`config.mk`:
```
export PLATFORM = ihp-sg13g2
export DESIGN_NAME = writeback_unit
export DESIGN_NICKNAME = d
export VERILOG_FILES = /design/src/rtl/writeback_unit_pkg.sv /design/src/rtl/writeback_unit_fifo.sv /design/src/rtl/writeback_unit.sv
export SDC_FILE = /design/constraint.sdc
export NUM_CORES = 1
export LEC_CHECK = 0
export BUFFER_PORTS_ARGS = -buffer_cell sg13g2_buf_2
export CORE_AREA = 20 20 260 263
export DETAILED_ROUTE_END_ITERATION = 16
export DIE_AREA = 0 0 280 283
export GPL_ROUTABILITY_DRIVEN = 0
export GPL_TIMING_DRIVEN = 0
export PLACE_DENSITY_LB_ADDON = 0.08
export SLEW_MARGIN = 20
export SYNTH_ARGS = -nofsm -noshare
export SYNTH_HDL_FRONTEND = slang
export SYNTH_SLANG_ARGS = --single-unit
```
`constraint.sdc`:
```
create_clock -name clk -period 3.4 [get_ports clk]
set_input_delay 0.17 -clock clk [delete_from_list [all_inputs] [get_ports clk]]
set_output_delay 0.17 -clock clk [all_outputs]
set_load 0.05 [all_outputs]
```
`src/rtl/writeback_unit_pkg.sv`:
```
// Shared writeback types and constants for the register-file write path.
package writeback_unit_pkg;
  localparam int DATA_W = 32;
  localparam int ADDR_W = 5;
  localparam logic [ADDR_W-1:0] REG_ZERO = 5'd0;

  typedef struct packed {
    logic              valid;
    logic [ADDR_W-1:0] idx;
    logic [DATA_W-1:0] data;
  } wb_entry_t;
endpackage

```
`src/rtl/writeback_unit_fifo.sv`:
```
// wb_fifo: DEPTH-entry write queue; a push is visible after its edge, all slots are exposed for lookup.
// Pushes while full and pops while empty are ignored; the producer holds its offer until space frees.
module wb_fifo #(
  parameter int DEPTH  = 4,
  parameter int DATA_W = 32,
  parameter int ADDR_W = 5,
  localparam int PTR_W = $clog2(DEPTH),
  localparam int CNT_W = PTR_W + 1
) (
  input  logic                          clk,
  input  logic                          rst,
  input  logic                          push_i,
  input  logic [ADDR_W-1:0]             push_reg_i,
  input  logic [DATA_W-1:0]             push_data_i,
  input  logic                          pop_i,
  output logic                          full_o,
  output logic                          empty_o,
  output logic [CNT_W-1:0]              count_o,
  output logic [PTR_W-1:0]              head_o,
  output logic [ADDR_W-1:0]             head_reg_o,
  output logic [DATA_W-1:0]             head_data_o,
  output logic [DEPTH-1:0]              ent_vld_o,
  output logic [DEPTH-1:0][ADDR_W-1:0]  ent_reg_o,
  output logic [DEPTH-1:0][DATA_W-1:0]  ent_data_o
);
  import writeback_unit_pkg::*;

  logic [DEPTH-1:0]             vld_q, vld_d;
  logic [DEPTH-1:0][ADDR_W-1:0] reg_q, reg_d;
  logic [DEPTH-1:0][DATA_W-1:0] data_q, data_d;
  logic [PTR_W-1:0]             head_q, head_d, tail_q, tail_d;
  logic [CNT_W-1:0]             count_q, count_d;
  logic                         do_push, do_pop;

  assign full_o  = (count_q == CNT_W'(DEPTH));
  assign empty_o = (count_q == '0);
  assign do_push = push_i & ~full_o;
  assign do_pop  = pop_i & ~empty_o;

  always_comb begin
    vld_d   = vld_q;
    reg_d   = reg_q;
    data_d  = data_q;
    head_d  = head_q;
    tail_d  = tail_q;
    count_d = count_q + CNT_W'(do_push) - CNT_W'(do_pop);
    if (do_pop) begin
      vld_d[head_q] = 1'b0;
      head_d        = head_q + PTR_W'(1);
    end
    if (do_push) begin
      vld_d[tail_q]  = 1'b1;
      reg_d[tail_q]  = push_reg_i;
      data_d[tail_q] = push_data_i;
      tail_d         = tail_q + PTR_W'(1);
    end
  end

  always_ff @(posedge clk or posedge rst) begin
    if (rst) begin
      vld_q   <= '0;
      reg_q   <= '0;
      data_q  <= '0;
      head_q  <= '0;
      tail_q  <= '0;
      count_q <= '0;
    end else begin
      vld_q   <= vld_d;
      reg_q   <= reg_d;
      data_q  <= data_d;
      head_q  <= head_d;
      tail_q  <= tail_d;
      count_q <= count_d;
    end
  end

  assign count_o     = count_q;
  assign head_o      = head_q;
  assign head_reg_o  = reg_q[head_q];
  assign head_data_o = data_q[head_q];
  assign ent_vld_o   = vld_q;
  assign ent_reg_o   = reg_q;
  assign ent_data_o  = data_q;
endmodule

```
`src/rtl/writeback_unit.sv`:
```
// writeback_unit: queues retiring results and drains one register-file write per cycle; 1 cycle accept-to-write when idle.
// inReady drops while the queue is full (no same-cycle pop credit); WB_FORWARD_EN builds the pending-write lookups.
module writeback_unit #(
  parameter int DEPTH  = 4,
  parameter int DATA_W = writeback_unit_pkg::DATA_W,
  parameter int ADDR_W = writeback_unit_pkg::ADDR_W,
  localparam int CNT_W = $clog2(DEPTH) + 1
) (
  input  logic              clk,
  input  logic              rst,
  input  logic              inValid,
  output logic              inReady,
  input  logic              inRegWrite,
  input  logic              inMemToReg,
  input  logic [ADDR_W-1:0] inWriteReg,
  input  logic [DATA_W-1:0] inAluResult,
  input  logic [DATA_W-1:0] inMemData,
  input  logic              wbStall,
  output logic              regWrite,
  output logic [ADDR_W-1:0] writeReg,
  output logic [DATA_W-1:0] writeData,
  input  logic [ADDR_W-1:0] fwdReg1,
  input  logic [ADDR_W-1:0] fwdReg2,
  output logic              fwdHit1,
  output logic              fwdHit2,
  output logic [DATA_W-1:0] fwdData1,
  output logic [DATA_W-1:0] fwdData2,
  output logic [CNT_W-1:0]  pendingCount
);
  import writeback_unit_pkg::*;

  localparam int PTR_W = $clog2(DEPTH);

  logic                         full, empty, push, pop;
  logic [DATA_W-1:0]            in_data, head_data;
  logic [ADDR_W-1:0]            head_reg;
  logic [PTR_W-1:0]             head_ptr;
  logic [DEPTH-1:0]             ent_vld;
  logic [DEPTH-1:0][ADDR_W-1:0] ent_reg;
  logic [DEPTH-1:0][DATA_W-1:0] ent_data;

  assign inReady = ~full;
  assign in_data = inMemToReg ? inMemData : inAluResult;
  // $0 and non-writing results complete the handshake but never occupy a slot
  assign push    = inValid & inReady & inRegWrite & (inWriteReg != REG_ZERO);
  assign pop     = ~empty & ~wbStall;

  assign regWrite  = pop;
  assign writeReg  = pop ? head_reg  : '0;
  assign writeData = pop ? head_data : '0;

  wb_fifo #(.DEPTH(DEPTH), .DATA_W(DATA_W), .ADDR_W(ADDR_W)) u_fifo (
    .clk         (clk),
    .rst         (rst),
    .push_i      (push),
    .push_reg_i  (inWriteReg),
    .push_data_i (in_data),
    .pop_i       (pop),
    .full_o      (full),
    .empty_o     (empty),
    .count_o     (pendingCount),
    .head_o      (head_ptr),
    .head_reg_o  (head_reg),
    .head_data_o (head_data),
    .ent_vld_o   (ent_vld),
    .ent_reg_o   (ent_reg),
    .ent_data_o  (ent_data)
  );

`ifdef WB_FORWARD_EN
  logic [PTR_W-1:0] idx;

  // Walk oldest to youngest from head so the last match wins
  always_comb begin
    fwdHit1  = 1'b0;
    fwdHit2  = 1'b0;
    fwdData1 = '0;
    fwdData2 = '0;
    idx      = '0;
    for (int i = 0; i < DEPTH; i++) begin
      idx = head_ptr + PTR_W'(i);
      if (ent_vld[idx] && (ent_reg[idx] == fwdReg1) && (fwdReg1 != REG_ZERO)) begin
        fwdHit1  = 1'b1;
        fwdData1 = ent_data[idx];
      end
      if (ent_vld[idx] && (ent_reg[idx] == fwdReg2) && (fwdReg2 != REG_ZERO)) begin
        fwdHit2  = 1'b1;
        fwdData2 = ent_data[idx];
      end
    end
  end
`else
  logic fwd_unused;
  assign fwd_unused = ^{fwdReg1, fwdReg2, head_ptr, ent_vld, ent_reg, ent_data};
  assign fwdHit1    = 1'b0;
  assign fwdHit2    = 1'b0;
  assign fwdData1   = '0;
  assign fwdData2   = '0;
`endif
endmodule

```
==> results of run 1 <==
worst max-delay path by stage:
stage,to,slack (ps),cells past startpoint,startpoint
3_3_place_gp,u_fifo.ent_data_o[8],-820,2,rst
5_1_grt,writeReg[3],830,8,u_fifo.head_o[0]
2_1_floorplan,u_fifo.count_o[0],380,1,rst
6_report,writeReg[3],1010,8,u_fifo.head_o[0]
3_5_place_dp,u_fifo.ent_data_o[99],1040,11,inWriteReg[3]
4_1_cts,writeReg[3],940,8,u_fifo.head_o[0]
Yosys cell counts (all sizes together) (3+ instances only):
cell type	instances	area, um^2
a21oi	4	36.3
and2	38	345
buf	103	1220
dfrbpq	155	7590
inv	5	27.2
mux2	181	3280
mux4	37	1410
nand2	4	29.0
nor4	3	43.5
xor2	3	43.5
registers in the layout (all words and copies together) (netlist names):
name	count
u_fifo.count_o	3
u_fifo.ent_data_o	128
u_fifo.ent_reg_o	20
u_fifo.head_o	2
u_fifo.tail_q	2
cells by family (layout without fill, tap and decap cells):
family,count (synthesis),in the layout,share of synthesized area
buffers and inverters,108,334,0.0876
other,1,66,0.000510
xor gates and xnor gates,5,5,0.00510
and+or+nand+nor,57,57,0.0385
DFF,155,155,0.534
AOI/OAI and AO/OA,6,6,0.00421
muxes,218,218,0.330
final cells by class:
type                       count  area [um^2]  area share
tie                           66          479      0.0271
clock inverter                 5         27.2     0.00154
sequential                   155         7590       0.429
clock buffer                  49         1500      0.0851
inverter                       5         27.2     0.00154
buffer                       103         1220      0.0690
timing repair buffer         172         1460      0.0823
multi-input combinational    286         5370       0.304
routing by layer:
metal | GRT usage | share of wire | up-vias
Metal2 | 0.130 | 0.53 | 2305
Metal3 | 0.0967 | 0.47 | 14
Metal1 | - | - | 2588
Metal5 | 0 | 0 | -
Metal4 | 0 | 0.0026 | 0
report_power, final:
group	internal [mW]	total, mW	switching (mW)
logic	1.39	2.54	1.15
clock network	1.40	2.03	0.627
registers	3.70	4.01	0.307
metrics by stage:
stage / hold slack (ps) / cell area, um^2 / TNS, ps / cells
floorplan: 288 / 14700 / 0 / 615
global placement: 302 / 15700 / -116240 / 729
detailed placement: 309 / 16100 / 0 / 787
CTS: 3.47 / 17700 / 0 / 841
global route: 5.15 / 17700 / 0 / 841
finish: 28.9 / 17700 / 0 / 841
==> impl_metrics.prom, run 1 <==
# TYPE chip_impl_metric gauge
chip_impl_metric{name="p_per_area",unit="mW/mm^2"} 485
chip_impl_metric{name="timing.fmax",unit="MHz"} 418
chip_impl_info{name="status",value="finished with violations"} 1
chip_impl_metric{name="avgViaCountPerCell",unit=""} 5.83
chip_impl_info{name="hold_path_end",value="u_fifo.ent_reg_o[12]"} 1
chip_impl_metric{name="finalWorstSetupSlack",unit="ps"} 1010
chip_impl_metric{name="final_core_utilization",unit=""} 0.310
chip_impl_metric{name="num_io_pins",unit=""} 193
chip_impl_metric{name="die_w",unit="um"} 280
chip_impl_metric{name="worst_skew_pair.late_latency",unit="ps"} 370
chip_impl_metric{name="synthesis.area_per_instance",unit="um^2"} 25.9
chip_impl_info{name="synth_flop_cell",value="sg13g2_dfrbpq_1"} 1
chip_impl_metric{name="tapcell.inserted",unit=""} 0
chip_impl_metric{name="wire_length_of_the_first_global_routing_pass",unit="um"} 48700
chip_impl_metric{name="fanout_violations",unit=""} 1
chip_impl_metric{name="synth_area",unit="mm^2"} 0.0142
chip_impl_metric{name="number_of_clock_sinks",unit=""} 155
chip_impl_metric{name="grt_util_all_layers",unit=""} 0.0560
chip_impl_metric{name="place_hpwl",unit="um"} 26100
chip_impl_metric{name="synth-seq-cells",unit=""} 155
chip_impl_metric{name="drt_iter0_drc",unit=""} 143
chip_impl_metric{name="number_of_global_route_vias_before_repair",unit=""} 5738
chip_impl_info{name="worstReg2RegEnd",value="u_fifo.ent_data_o[103]"} 1
chip_impl_info{name="failed_checks",value="fanout limit"} 1
chip_impl_metric{name="cts_buffers",unit=""} 49
chip_impl_info{name="cts_root_buffer",value="sg13g2_buf_8"} 1
chip_impl_metric{name="layout-drive-gt1-share",unit=""} 0.224
chip_impl_metric{name="reg2reg_slack",unit="ps"} 1280
chip_impl_metric{name="drc",unit=""} 0
chip_impl_info{name="cell_breakdown_of_the_critical_path",value="buf_1, buf_2, buf_1, buf_2, buf_1, mux4_1, and2_1, buf_2"} 1
chip_impl_metric{name="worst-path-buf-inv",unit=""} 6
chip_impl_info{name="layout_commonest_cell",value="sg13g2_mux2_1"} 1
chip_impl_metric{name="holdPathStages",unit=""} 2
chip_impl_metric{name="finalSetupViolations",unit=""} 0
chip_impl_metric{name="metal4WireLength",unit="um"} 89
chip_impl_metric{name="cp.arrival",unit="ps"} 2220
chip_impl_metric{name="area_of_the_core",unit="mm^2"} 0.0570
chip_impl_metric{name="worst-endpoint-required",unit="ps"} 3230
chip_impl_metric{name="vdd.ir_drop.worst",unit="mV"} 9.60
chip_impl_metric{name="max-slew-margin-rel",unit=""} 0.810
chip_impl_metric{name="worst-r2r-cell-count",unit=""} 11
chip_impl_info{name="min_delay_path_class",value="input pin to flop"} 1
chip_impl_info{name="cts_tree",value="done"} 1
chip_impl_info{name="timing_worst_setup_path_type",value="flop to output pin"} 1
chip_impl_metric{name="cts_setup_buffers",unit=""} 0
chip_impl_metric{name="htree_levels",unit=""} 5
chip_impl_metric{name="route.detailed.wl_per_inst",unit="um"} 40.0
chip_impl_info{name="worstHoldStart",value="inWriteReg[2]"} 1
chip_impl_metric{name="dp_worst_setup_slack",unit="ps"} 1040
chip_impl_metric{name="routed-wl-metal3",unit="um"} 15700
chip_impl_metric{name="cts_resized",unit=""} 0
chip_impl_info{name="most-common-layout-cells",value="sg13g2_mux2_1 (181), sg13g2_dfrbpq_1 (155), sg13g2_buf_1 (138)"} 1
chip_impl_metric{name="ant_nets",unit=""} 0
chip_impl_metric{name="antenna-diode-count",unit=""} 0
chip_impl_metric{name="grt.overflow.total",unit=""} 0
chip_impl_metric{name="height_of_the_chip",unit="um"} 283
chip_impl_metric{name="wirelength_metal2",unit="um"} 17900
chip_impl_metric{name="max_cap_viol_count",unit=""} 0
chip_impl_metric{name="leakage",unit="nW"} 2590
chip_impl_info{name="cp_top_family",value="buffers and inverters"} 1
chip_impl_info{name="unrepaired_setup_endpoints_after_global_routing",value="no"} 1
chip_impl_info{name="critical-path-slowest-cell",value="sg13g2_buf_1"} 1
chip_impl_info{name="worstSetupStartpointType",value="flop"} 1
chip_impl_metric{name="synth_cell_types",unit=""} 27
chip_impl_metric{name="portBuffers",unit=""} 114
chip_impl_metric{name="worst_path_largest_cell_delay",unit="ps"} 400
chip_impl_metric{name="route.vias.total",unit=""} 4907
chip_impl_metric{name="yosysWarningCount",unit=""} 1
chip_impl_metric{name="layout_min_cycle_time",unit="ps"} 2390
chip_impl_info{name="r2r-start",value="u_fifo.count_o[0]"} 1
chip_impl_metric{name="totalPowerFinal",unit="mW"} 8.58
chip_impl_metric{name="fin_worst_skew",unit="ps"} 5.81
chip_impl_metric{name="final_max_slew_viol_count",unit=""} 0
chip_impl_info{name="timing.critical_path.to_type",value="output pin"} 1
chip_impl_metric{name="fin_nets",unit=""} 923
chip_impl_metric{name="pin_count_of_the_biggest_net_entering_global_routing",unit=""} 17
chip_impl_metric{name="floorplan.die_area",unit="mm^2"} 0.0792
chip_impl_metric{name="ys_seq_area_frac",unit=""} 0.534
chip_impl_metric{name="min_period_over_period",unit=""} 0.704
chip_impl_metric{name="final_wl",unit="um"} 33600
chip_impl_metric{name="area_delta_synth_final",unit="%"} 24.3
chip_impl_metric{name="n_fill_cell",unit=""} 3670
chip_impl_metric{name="final_hold_viol_count",unit=""} 0
chip_impl_metric{name="placement_rows",unit=""} 63
chip_impl_metric{name="cts_hold_buffers",unit=""} 0
chip_impl_metric{name="clk_pin_slew",unit="ps"} 30
chip_impl_metric{name="postSynthCellCount",unit=""} 550
chip_impl_metric{name="initial_core_util",unit=""} 0.249
chip_impl_metric{name="clock_path_buffers",unit=""} 3
chip_impl_metric{name="drt-pass1-iter-count",unit=""} 4
chip_impl_metric{name="worst-path-max-fanout",unit=""} 8
chip_impl_metric{name="grt_antenna_before_repair",unit=""} 0
chip_impl_metric{name="worst-slew-pin-transition",unit="ps"} 476
No activity file was read; power rests on OpenSTA's default activity.
==> run 2: changes to the inputs <==
==> constraint.sdc (replaced) <==
create_clock -name clk -period 2.04 [get_ports clk]
set_input_delay 0.102 -clock clk [delete_from_list [all_inputs] [get_ports clk]]
set_output_delay 0.102 -clock clk [all_outputs]
set_load 0.05 [all_outputs]
==> impl_metrics.prom, run 2 (synthesis results as in run 1) <==
# TYPE chip_impl_metric gauge
chip_impl_info{name="status",value="finished with violations"} 1
chip_impl_info{name="failed_checks",value="fanout limit"} 1
chip_impl_metric{name="cts_buffers",unit=""} 49
chip_impl_metric{name="drt-pass1-iter-count",unit=""} 4
chip_impl_metric{name="fin_worst_skew",unit="ps"} 4.21
chip_impl_metric{name="max_cap_viol_count",unit=""} 0
chip_impl_metric{name="largest_register_ffs",unit=""} 128
chip_impl_metric{name="area_delta_synth_final",unit="%"} 25.5
chip_impl_metric{name="pin_count_of_the_biggest_net_entering_global_routing",unit=""} 17
chip_impl_metric{name="final_area",unit="mm^2"} 0.0179
chip_impl_metric{name="final_core_utilization",unit=""} 0.313
chip_impl_info{name="cp_top_family",value="buffers and inverters"} 1
chip_impl_metric{name="antenna-diode-count",unit=""} 0
chip_impl_metric{name="holdPathStages",unit=""} 3
chip_impl_metric{name="final_hold_viol_count",unit=""} 0
chip_impl_info{name="unrepaired_setup_endpoints_after_global_routing",value="no"} 1
chip_impl_metric{name="clk_pin_slew",unit="ps"} 30
chip_impl_info{name="min_delay_path_class",value="input pin to flop"} 1
chip_impl_metric{name="layout_min_cycle_time",unit="ps"} 1870
chip_impl_metric{name="timing.fmax",unit="MHz"} 536
chip_impl_metric{name="n_fill_cell",unit=""} 3654
chip_impl_metric{name="area_of_the_core",unit="mm^2"} 0.0570
chip_impl_metric{name="grt.overflow.total",unit=""} 0
chip_impl_info{name="cts_tree",value="done"} 1
chip_impl_metric{name="place_hpwl",unit="um"} 25800
chip_impl_metric{name="detailed_place.area",unit="mm^2"} 0.0162
chip_impl_metric{name="leakage",unit="nW"} 2590
chip_impl_metric{name="portBuffers",unit=""} 114
chip_impl_metric{name="placement_rows",unit=""} 63
chip_impl_metric{name="fanout_violations",unit=""} 1
chip_impl_info{name="cts_root_buffer",value="sg13g2_buf_8"} 1
chip_impl_metric{name="worst-r2r-cell-count",unit=""} 11
chip_impl_metric{name="cp.arrival",unit="ps"} 1760
chip_impl_metric{name="wire_length_of_the_first_global_routing_pass",unit="um"} 47900
chip_impl_metric{name="layout-drive-gt1-share",unit=""} 0.246
chip_impl_metric{name="htree_levels",unit=""} 5
chip_impl_info{name="critical-path-slowest-cell",value="sg13g2_buf_1"} 1
chip_impl_metric{name="drt_iter0_drc",unit=""} 183
chip_impl_metric{name="max-slew-margin-rel",unit=""} 0.796
chip_impl_metric{name="min_period_over_period",unit=""} 0.915
chip_impl_info{name="timing.critical_path.to_type",value="output pin"} 1
chip_impl_metric{name="number_of_clock_sinks",unit=""} 155
chip_impl_metric{name="p_per_area",unit="mW/mm^2"} 801
chip_impl_metric{name="initial_core_util",unit=""} 0.249
chip_impl_info{name="worst_setup_path_startpoint",value="u_fifo.head_o[0]"} 1
chip_impl_metric{name="number_of_global_route_vias_before_repair",unit=""} 5567
chip_impl_metric{name="height_of_the_chip",unit="um"} 283
chip_impl_metric{name="vdd.ir_drop.worst",unit="mV"} 5.57
chip_impl_metric{name="tapcell.inserted",unit=""} 0
chip_impl_metric{name="route.detailed.wl_per_inst",unit="um"} 39.1
chip_impl_metric{name="cts_setup_buffers",unit=""} 0
chip_impl_info{name="cell_breakdown_of_the_critical_path",value="buf_1, buf_2, buf_1, mux4_1, and2_1, buf_2"} 1
chip_impl_info{name="hold_path_end",value="u_fifo.ent_data_o[70]"} 1
chip_impl_metric{name="worst_path_largest_cell_delay",unit="ps"} 430
chip_impl_metric{name="grt_util_all_layers",unit=""} 0.0553
chip_impl_metric{name="post_layout_nonfiller_instances",unit=""} 848
chip_impl_metric{name="floorplan.die_area",unit="mm^2"} 0.0792
chip_impl_info{name="timing_worst_setup_path_type",value="flop to output pin"} 1
chip_impl_metric{name="fin_nets",unit=""} 930
chip_impl_info{name="most-common-layout-cells",value="sg13g2_mux2_1 (181), sg13g2_dfrbpq_1 (155), sg13g2_buf_2 (135)"} 1
chip_impl_metric{name="avgViaCountPerCell",unit=""} 5.75
chip_impl_metric{name="worst-slew-pin-transition",unit="ps"} 511
chip_impl_info{name="worstReg2RegEnd",value="u_fifo.ent_data_o[90]"} 1
chip_impl_metric{name="setup-tns-final",unit="ps"} 0
chip_impl_metric{name="worst-endpoint-required",unit="ps"} 1940
chip_impl_metric{name="final_max_slew_viol_count",unit=""} 0
chip_impl_metric{name="grt_antenna_before_repair",unit=""} 0
chip_impl_info{name="r2r-start",value="u_fifo.count_o[0]"} 1
chip_impl_metric{name="ant_nets",unit=""} 0
chip_impl_metric{name="worst-path-max-fanout",unit=""} 8
chip_impl_metric{name="route.vias.total",unit=""} 4873
chip_impl_metric{name="final_wl",unit="um"} 33200
chip_impl_info{name="layout_commonest_cell",value="sg13g2_mux2_1"} 1
chip_impl_metric{name="drc",unit=""} 0
chip_impl_metric{name="die_w",unit="um"} 280
chip_impl_metric{name="clock_path_buffers",unit=""} 3
chip_impl_metric{name="worst-path-buf-inv",unit=""} 4
chip_impl_metric{name="place_inst",unit=""} 787
chip_impl_metric{name="reg2reg_slack",unit="ps"} 190
chip_impl_info{name="worstSetupStartpointType",value="flop"} 1
chip_impl_metric{name="num_io_pins",unit=""} 193
chip_impl_metric{name="worst_skew_pair.late_latency",unit="ps"} 370
chip_impl_metric{name="finalSetupViolations",unit=""} 0
chip_impl_info{name="worstHoldStart",value="inMemData[6]"} 1
-- run 2: cell types whose count changed in the layout (fill, tap and decap cells not counted) --
cell,before,now
sg13g2_buf_1,138,119
sg13g2_buf_2,119,135
sg13g2_dlygate4sd3_1,0,7
sg13g2_buf_4,3,6
sg13g2_a21oi_1,4,3
sg13g2_a21oi_2,0,1
sg13g2_inv_1,10,9
sg13g2_inv_2,0,1
-- run 2: per-layer routing --
layer   up-vias  part of all wire  global-route usage  wire length [um]
Metal1     2597                 -                   -                 -
Metal2     2263              0.54               0.131             17900
Metal3       13              0.46              0.0934             15300
Metal4        0            0.0019                   0                64
Metal5        -                 0                   0                 0
-- run 2: where the power goes --
part	internal [mW]	switching, mW
combinational	2.32	1.91
sequential	6.17	0.500
clock	2.33	1.07
total	10.8	3.48
-- run 2: final cells by class --
| class | instances | area [um^2] | area share |
|---|---|---|---|
| Multi-Input combinational cell | 286 | 5380 | 0.301 |
| Clock buffer | 49 | 1500 | 0.0843 |
| Tie cell | 66 | 479 | 0.0268 |
| Clock inverter | 5 | 27.2 | 0.00152 |
| Inverter | 5 | 29.0 | 0.00163 |
| Buffer | 103 | 1220 | 0.0683 |
| Timing Repair Buffer | 179 | 1620 | 0.0908 |
| Sequential cell | 155 | 7590 | 0.425 |
-- run 2: stage by stage --
stage	setup WS (ps)	hold slack [ps]	power, mW
after floorplan	384	233	9.86
after global placement	-295	302	10.9
after detailed placement	-179	309	11.0
after CTS	7.46	48.6	14.5
after global routing	5.97	47.1	15.0
final	174	75.7	14.3
-- run 2: worst max path at each step --
stage	slack, ps	depth (start not counted)	endpoint
after global placement	-290	2	u_fifo.ent_data_o[8]
after global routing	6	6	writeData[24]
final	170	6	writeData[30]
after CTS	7	11	u_fifo.ent_data_o[41]
after floorplan	380	1	u_fifo.count_o[0]
after detailed placement	-180	11	u_fifo.ent_data_o[41]
-- run 2: worst min-delay path, cell delays in order --
cell and delay, ps:
sg13g2_buf_2 50, sg13g2_mux2_1 120, sg13g2_mux2_1 110
-- run 2: what timing repair did --
item,CTS,global route
setup endpoints to repair,104,107
hold buffers,7,0
cloned,0,0
resized for setup,7,16
hold endpoints to repair,21,0
pin swaps,0,1
==> run 3: changes to the inputs <==
--- a/config.mk
+++ b/config.mk
@@ -6,13 +6,14 @@
 export NUM_CORES = 1
 export LEC_CHECK = 0
 export BUFFER_PORTS_ARGS = -buffer_cell sg13g2_buf_2
-export CORE_AREA = 20 20 260 263
+export CORE_AREA = 20 20 265 268
 export DETAILED_ROUTE_END_ITERATION = 16
-export DIE_AREA = 0 0 280 283
+export DIE_AREA = 0 0 285 288
 export GPL_ROUTABILITY_DRIVEN = 0
 export GPL_TIMING_DRIVEN = 0
 export PLACE_DENSITY_LB_ADDON = 0.08
 export SLEW_MARGIN = 20
 export SYNTH_ARGS = -nofsm -noshare
 export SYNTH_HDL_FRONTEND = slang
+export SYNTH_HIERARCHICAL = 1
 export SYNTH_SLANG_ARGS = --single-unit
==> impl_metrics.prom, run 3 <==
# TYPE chip_impl_metric gauge
chip_impl_info{name="status",value="finished with violations"} 1
chip_impl_info{name="failed_checks",value="fanout limit"} 1
chip_impl_metric{name="vdd.ir_drop.worst",unit="mV"} 29.4
chip_impl_metric{name="postSynthCellCount",unit=""} 565
chip_impl_metric{name="leakage",unit="nW"} 2690
chip_impl_metric{name="area_delta_synth_final",unit="%"} 26.5
chip_impl_info{name="worstSetupStartpointType",value="flop"} 1
chip_impl_metric{name="clk_pin_slew",unit="ps"} 30
chip_impl_metric{name="max-slew-margin-rel",unit=""} 0.866
chip_impl_metric{name="share_of_power_burned_in_the_clock_network",unit=""} 0.233
chip_impl_metric{name="number_of_global_route_vias_before_repair",unit=""} 5812
chip_impl_metric{name="finalWorstSetupSlack",unit="ps"} 141
chip_impl_metric{name="switching_power",unit="mW"} 3.63
chip_impl_info{name="timing_worst_setup_path_type",value="flop to flop"} 1
chip_impl_metric{name="yosysWarningCount",unit=""} 4
chip_impl_metric{name="cts_buffers",unit=""} 49
chip_impl_metric{name="avgViaCountPerCell",unit=""} 5.82
chip_impl_metric{name="synth_area",unit="mm^2"} 0.0145
chip_impl_info{name="min_delay_path_class",value="input pin to flop"} 1
chip_impl_metric{name="clock_path_buffers",unit=""} 3
chip_impl_metric{name="whs",unit="ps"} 69.5
chip_impl_metric{name="min_period_over_period",unit=""} 0.931
chip_impl_metric{name="final_wl",unit="um"} 35500
chip_impl_metric{name="dp_worst_setup_slack",unit="ps"} -744
chip_impl_metric{name="final_hold_viol_count",unit=""} 0
chip_impl_metric{name="fin_nets",unit=""} 951
chip_impl_info{name="cts_root_buffer",value="sg13g2_buf_8"} 1
chip_impl_metric{name="worst_skew_pair.late_latency",unit="ps"} 370
chip_impl_metric{name="drt-pass1-iter-count",unit=""} 4
chip_impl_metric{name="route.detailed.wl_per_inst",unit="um"} 40.8
chip_impl_metric{name="floorplan.die_area",unit="mm^2"} 0.0821
chip_impl_metric{name="fin_worst_skew",unit="ps"} 6.85
chip_impl_metric{name="switching_share",unit=""} 0.248
chip_impl_metric{name="max_cap_viol_count",unit=""} 0
chip_impl_metric{name="pin_count_of_the_biggest_net_entering_global_routing",unit=""} 17
chip_impl_metric{name="height_of_the_chip",unit="um"} 288
chip_impl_metric{name="final_max_slew_viol_count",unit=""} 0
chip_impl_metric{name="drt_iter0_drc",unit=""} 100
chip_impl_info{name="timing.critical_path.to_type",value="flop"} 1
chip_impl_metric{name="p_per_area",unit="mW/mm^2"} 798
chip_impl_metric{name="ant_nets",unit=""} 0
chip_impl_metric{name="finalSetupViolations",unit=""} 0
chip_impl_metric{name="num_io_pins",unit=""} 193
chip_impl_metric{name="fanout_violations",unit=""} 1
chip_impl_metric{name="antenna-diode-count",unit=""} 0
chip_impl_metric{name="die_w",unit="um"} 285
chip_impl_metric{name="wire_length_of_the_first_global_routing_pass",unit="um"} 51300
chip_impl_metric{name="grt_antenna_before_repair",unit=""} 0
chip_impl_metric{name="synthesis.area_per_instance",unit="um^2"} 25.7
chip_impl_info{name="cts_tree",value="done"} 1
chip_impl_metric{name="worst-slew-pin-transition",unit="ps"} 335
chip_impl_metric{name="largest_register_ffs",unit=""} 128
chip_impl_metric{name="layout_min_cycle_time",unit="ps"} 1900
chip_impl_metric{name="timing.fmax",unit="MHz"} 527
chip_impl_metric{name="htree_levels",unit=""} 5
chip_impl_metric{name="initial_core_util",unit=""} 0.245
chip_impl_metric{name="place_hpwl",unit="um"} 28100
chip_impl_metric{name="grt.overflow.total",unit=""} 0
chip_impl_metric{name="sequentialPowerShare",unit=""} 0.457
chip_impl_metric{name="n_fill_cell",unit=""} 3845
chip_impl_metric{name="p_int",unit="mW"} 11.0
chip_impl_metric{name="totalPowerFinal",unit="mW"} 14.6
chip_impl_info{name="most-common-layout-cells",value="sg13g2_mux2_1 (173), sg13g2_dfrbpq_1 (153), sg13g2_buf_2 (124)"} 1
chip_impl_metric{name="worst-endpoint-required",unit="ps"} 2290
chip_impl_info{name="layout_commonest_cell",value="sg13g2_mux2_1"} 1
chip_impl_metric{name="number_of_clock_sinks",unit=""} 155
chip_impl_metric{name="drc",unit=""} 0
chip_impl_metric{name="tapcell.inserted",unit=""} 0
chip_impl_metric{name="grt_util_all_layers",unit=""} 0.0574
chip_impl_metric{name="layout-drive-gt1-share",unit=""} 0.285
chip_impl_metric{name="area_of_the_core",unit="mm^2"} 0.0592
chip_impl_metric{name="placement_rows",unit=""} 64
chip_impl_metric{name="portBuffers",unit=""} 115
chip_impl_metric{name="worst-path-max-fanout",unit=""} 8
chip_impl_metric{name="cp.arrival",unit="ps"} 2150
chip_impl_metric{name="share_comb_of_total_power",unit=""} 0.309
chip_impl_metric{name="route.vias.total",unit=""} 5057
==> run 3: path summary, 6_finish.rpt <==
kind | startpoint | end | slack, ps | depth (start not counted)
worst max-delay path | u_fifo/count_o[1] | u_fifo/ent_data_o[69] | 140 | 16
worst min-delay path | inMemData[2] | u_fifo/ent_data_o[98] | 70 | 3
worst max register to register | u_fifo/count_o[1] | u_fifo/ent_data_o[69] | 140 | 16
worst min register to register | u_fifo/ent_reg_o[14] | u_fifo/ent_reg_o[14] | 310 | 1
max in group asynchronous | rst | u_fifo/ent_data_o[95] | 1130 | 6
min in group asynchronous | rst | u_fifo/ent_data_o[80] | 140 | 3
==> run 3: critical path, stage by stage (launching register included) <==
cell and delay [ps]:
sg13g2_dfrbpq_2 210, sg13g2_buf_16 80, sg13g2_buf_4 100, sg13g2_nor2_2 50, sg13g2_nand2_2 60, sg13g2_inv_4 40
sg13g2_nand3b_1 120, sg13g2_a21oi_2 90, sg13g2_buf_8 90, sg13g2_buf_4 100, sg13g2_nand2_1 70, sg13g2_nor3_2 140
sg13g2_buf_8 120, sg13g2_buf_8 90, sg13g2_buf_8 80, sg13g2_buf_2 160, sg13g2_mux2_1 200
==> run 3: layer usage <==
metal	wire, um	vias to the layer above	GRT usage
Metal2	19300	2370	0.138
Metal3	16100	21	0.0953
Metal4	149	0	0
Metal1	-	2666	-
Metal5	0	-	0
==> run 3: through the flow <==
step	utilization	area, um^2	setup TNS, ps	instances
2_1_floorplan	-	15000	0	630
3_3_place_gp	0.270	16000	-28850	745
3_5_place_dp	0.278	16400	-47300	805
4_1_cts	0.308	18200	0	867
5_1_grt	0.310	18300	-0.317	869
6_report	0.310	18300	0	869
==> run 3: timing repair <==
| item | 4_1_cts | 5_1_grt |
|---|---|---|
| setup buffers | 3 | 2 |
| hold buffers | 5 | 0 |
| setup endpoints to repair | 143 | 117 |
| pin swaps | 1 | 0 |
| resized for setup | 39 | 20 |
| endpoints found under the hold margin | 20 | 0 |
==> run 3: power groups by stage <==
stage | clock network (mW) | logic [mW] | registers [mW]
finish | 3.41 | 4.53 | 6.70
global route | 3.58 | 4.89 | 6.82
CTS | 3.45 | 4.59 | 6.71
detailed placement | 0 | 4.53 | 6.74
global placement | 0 | 4.36 | 6.67
floorplan | 0 | 3.42 | 6.58
==> run 3: final cells by class <==
type	instances	area [um^2]	area share
sequential	155	7600	0.414
multi-input combinational	296	5480	0.299
timing repair buffer	185	1820	0.0994
clock buffer	49	1500	0.0820
buffer	107	1390	0.0757
tie	66	479	0.0261
inverter	6	39.9	0.00218
clock inverter	5	27.2	0.00148
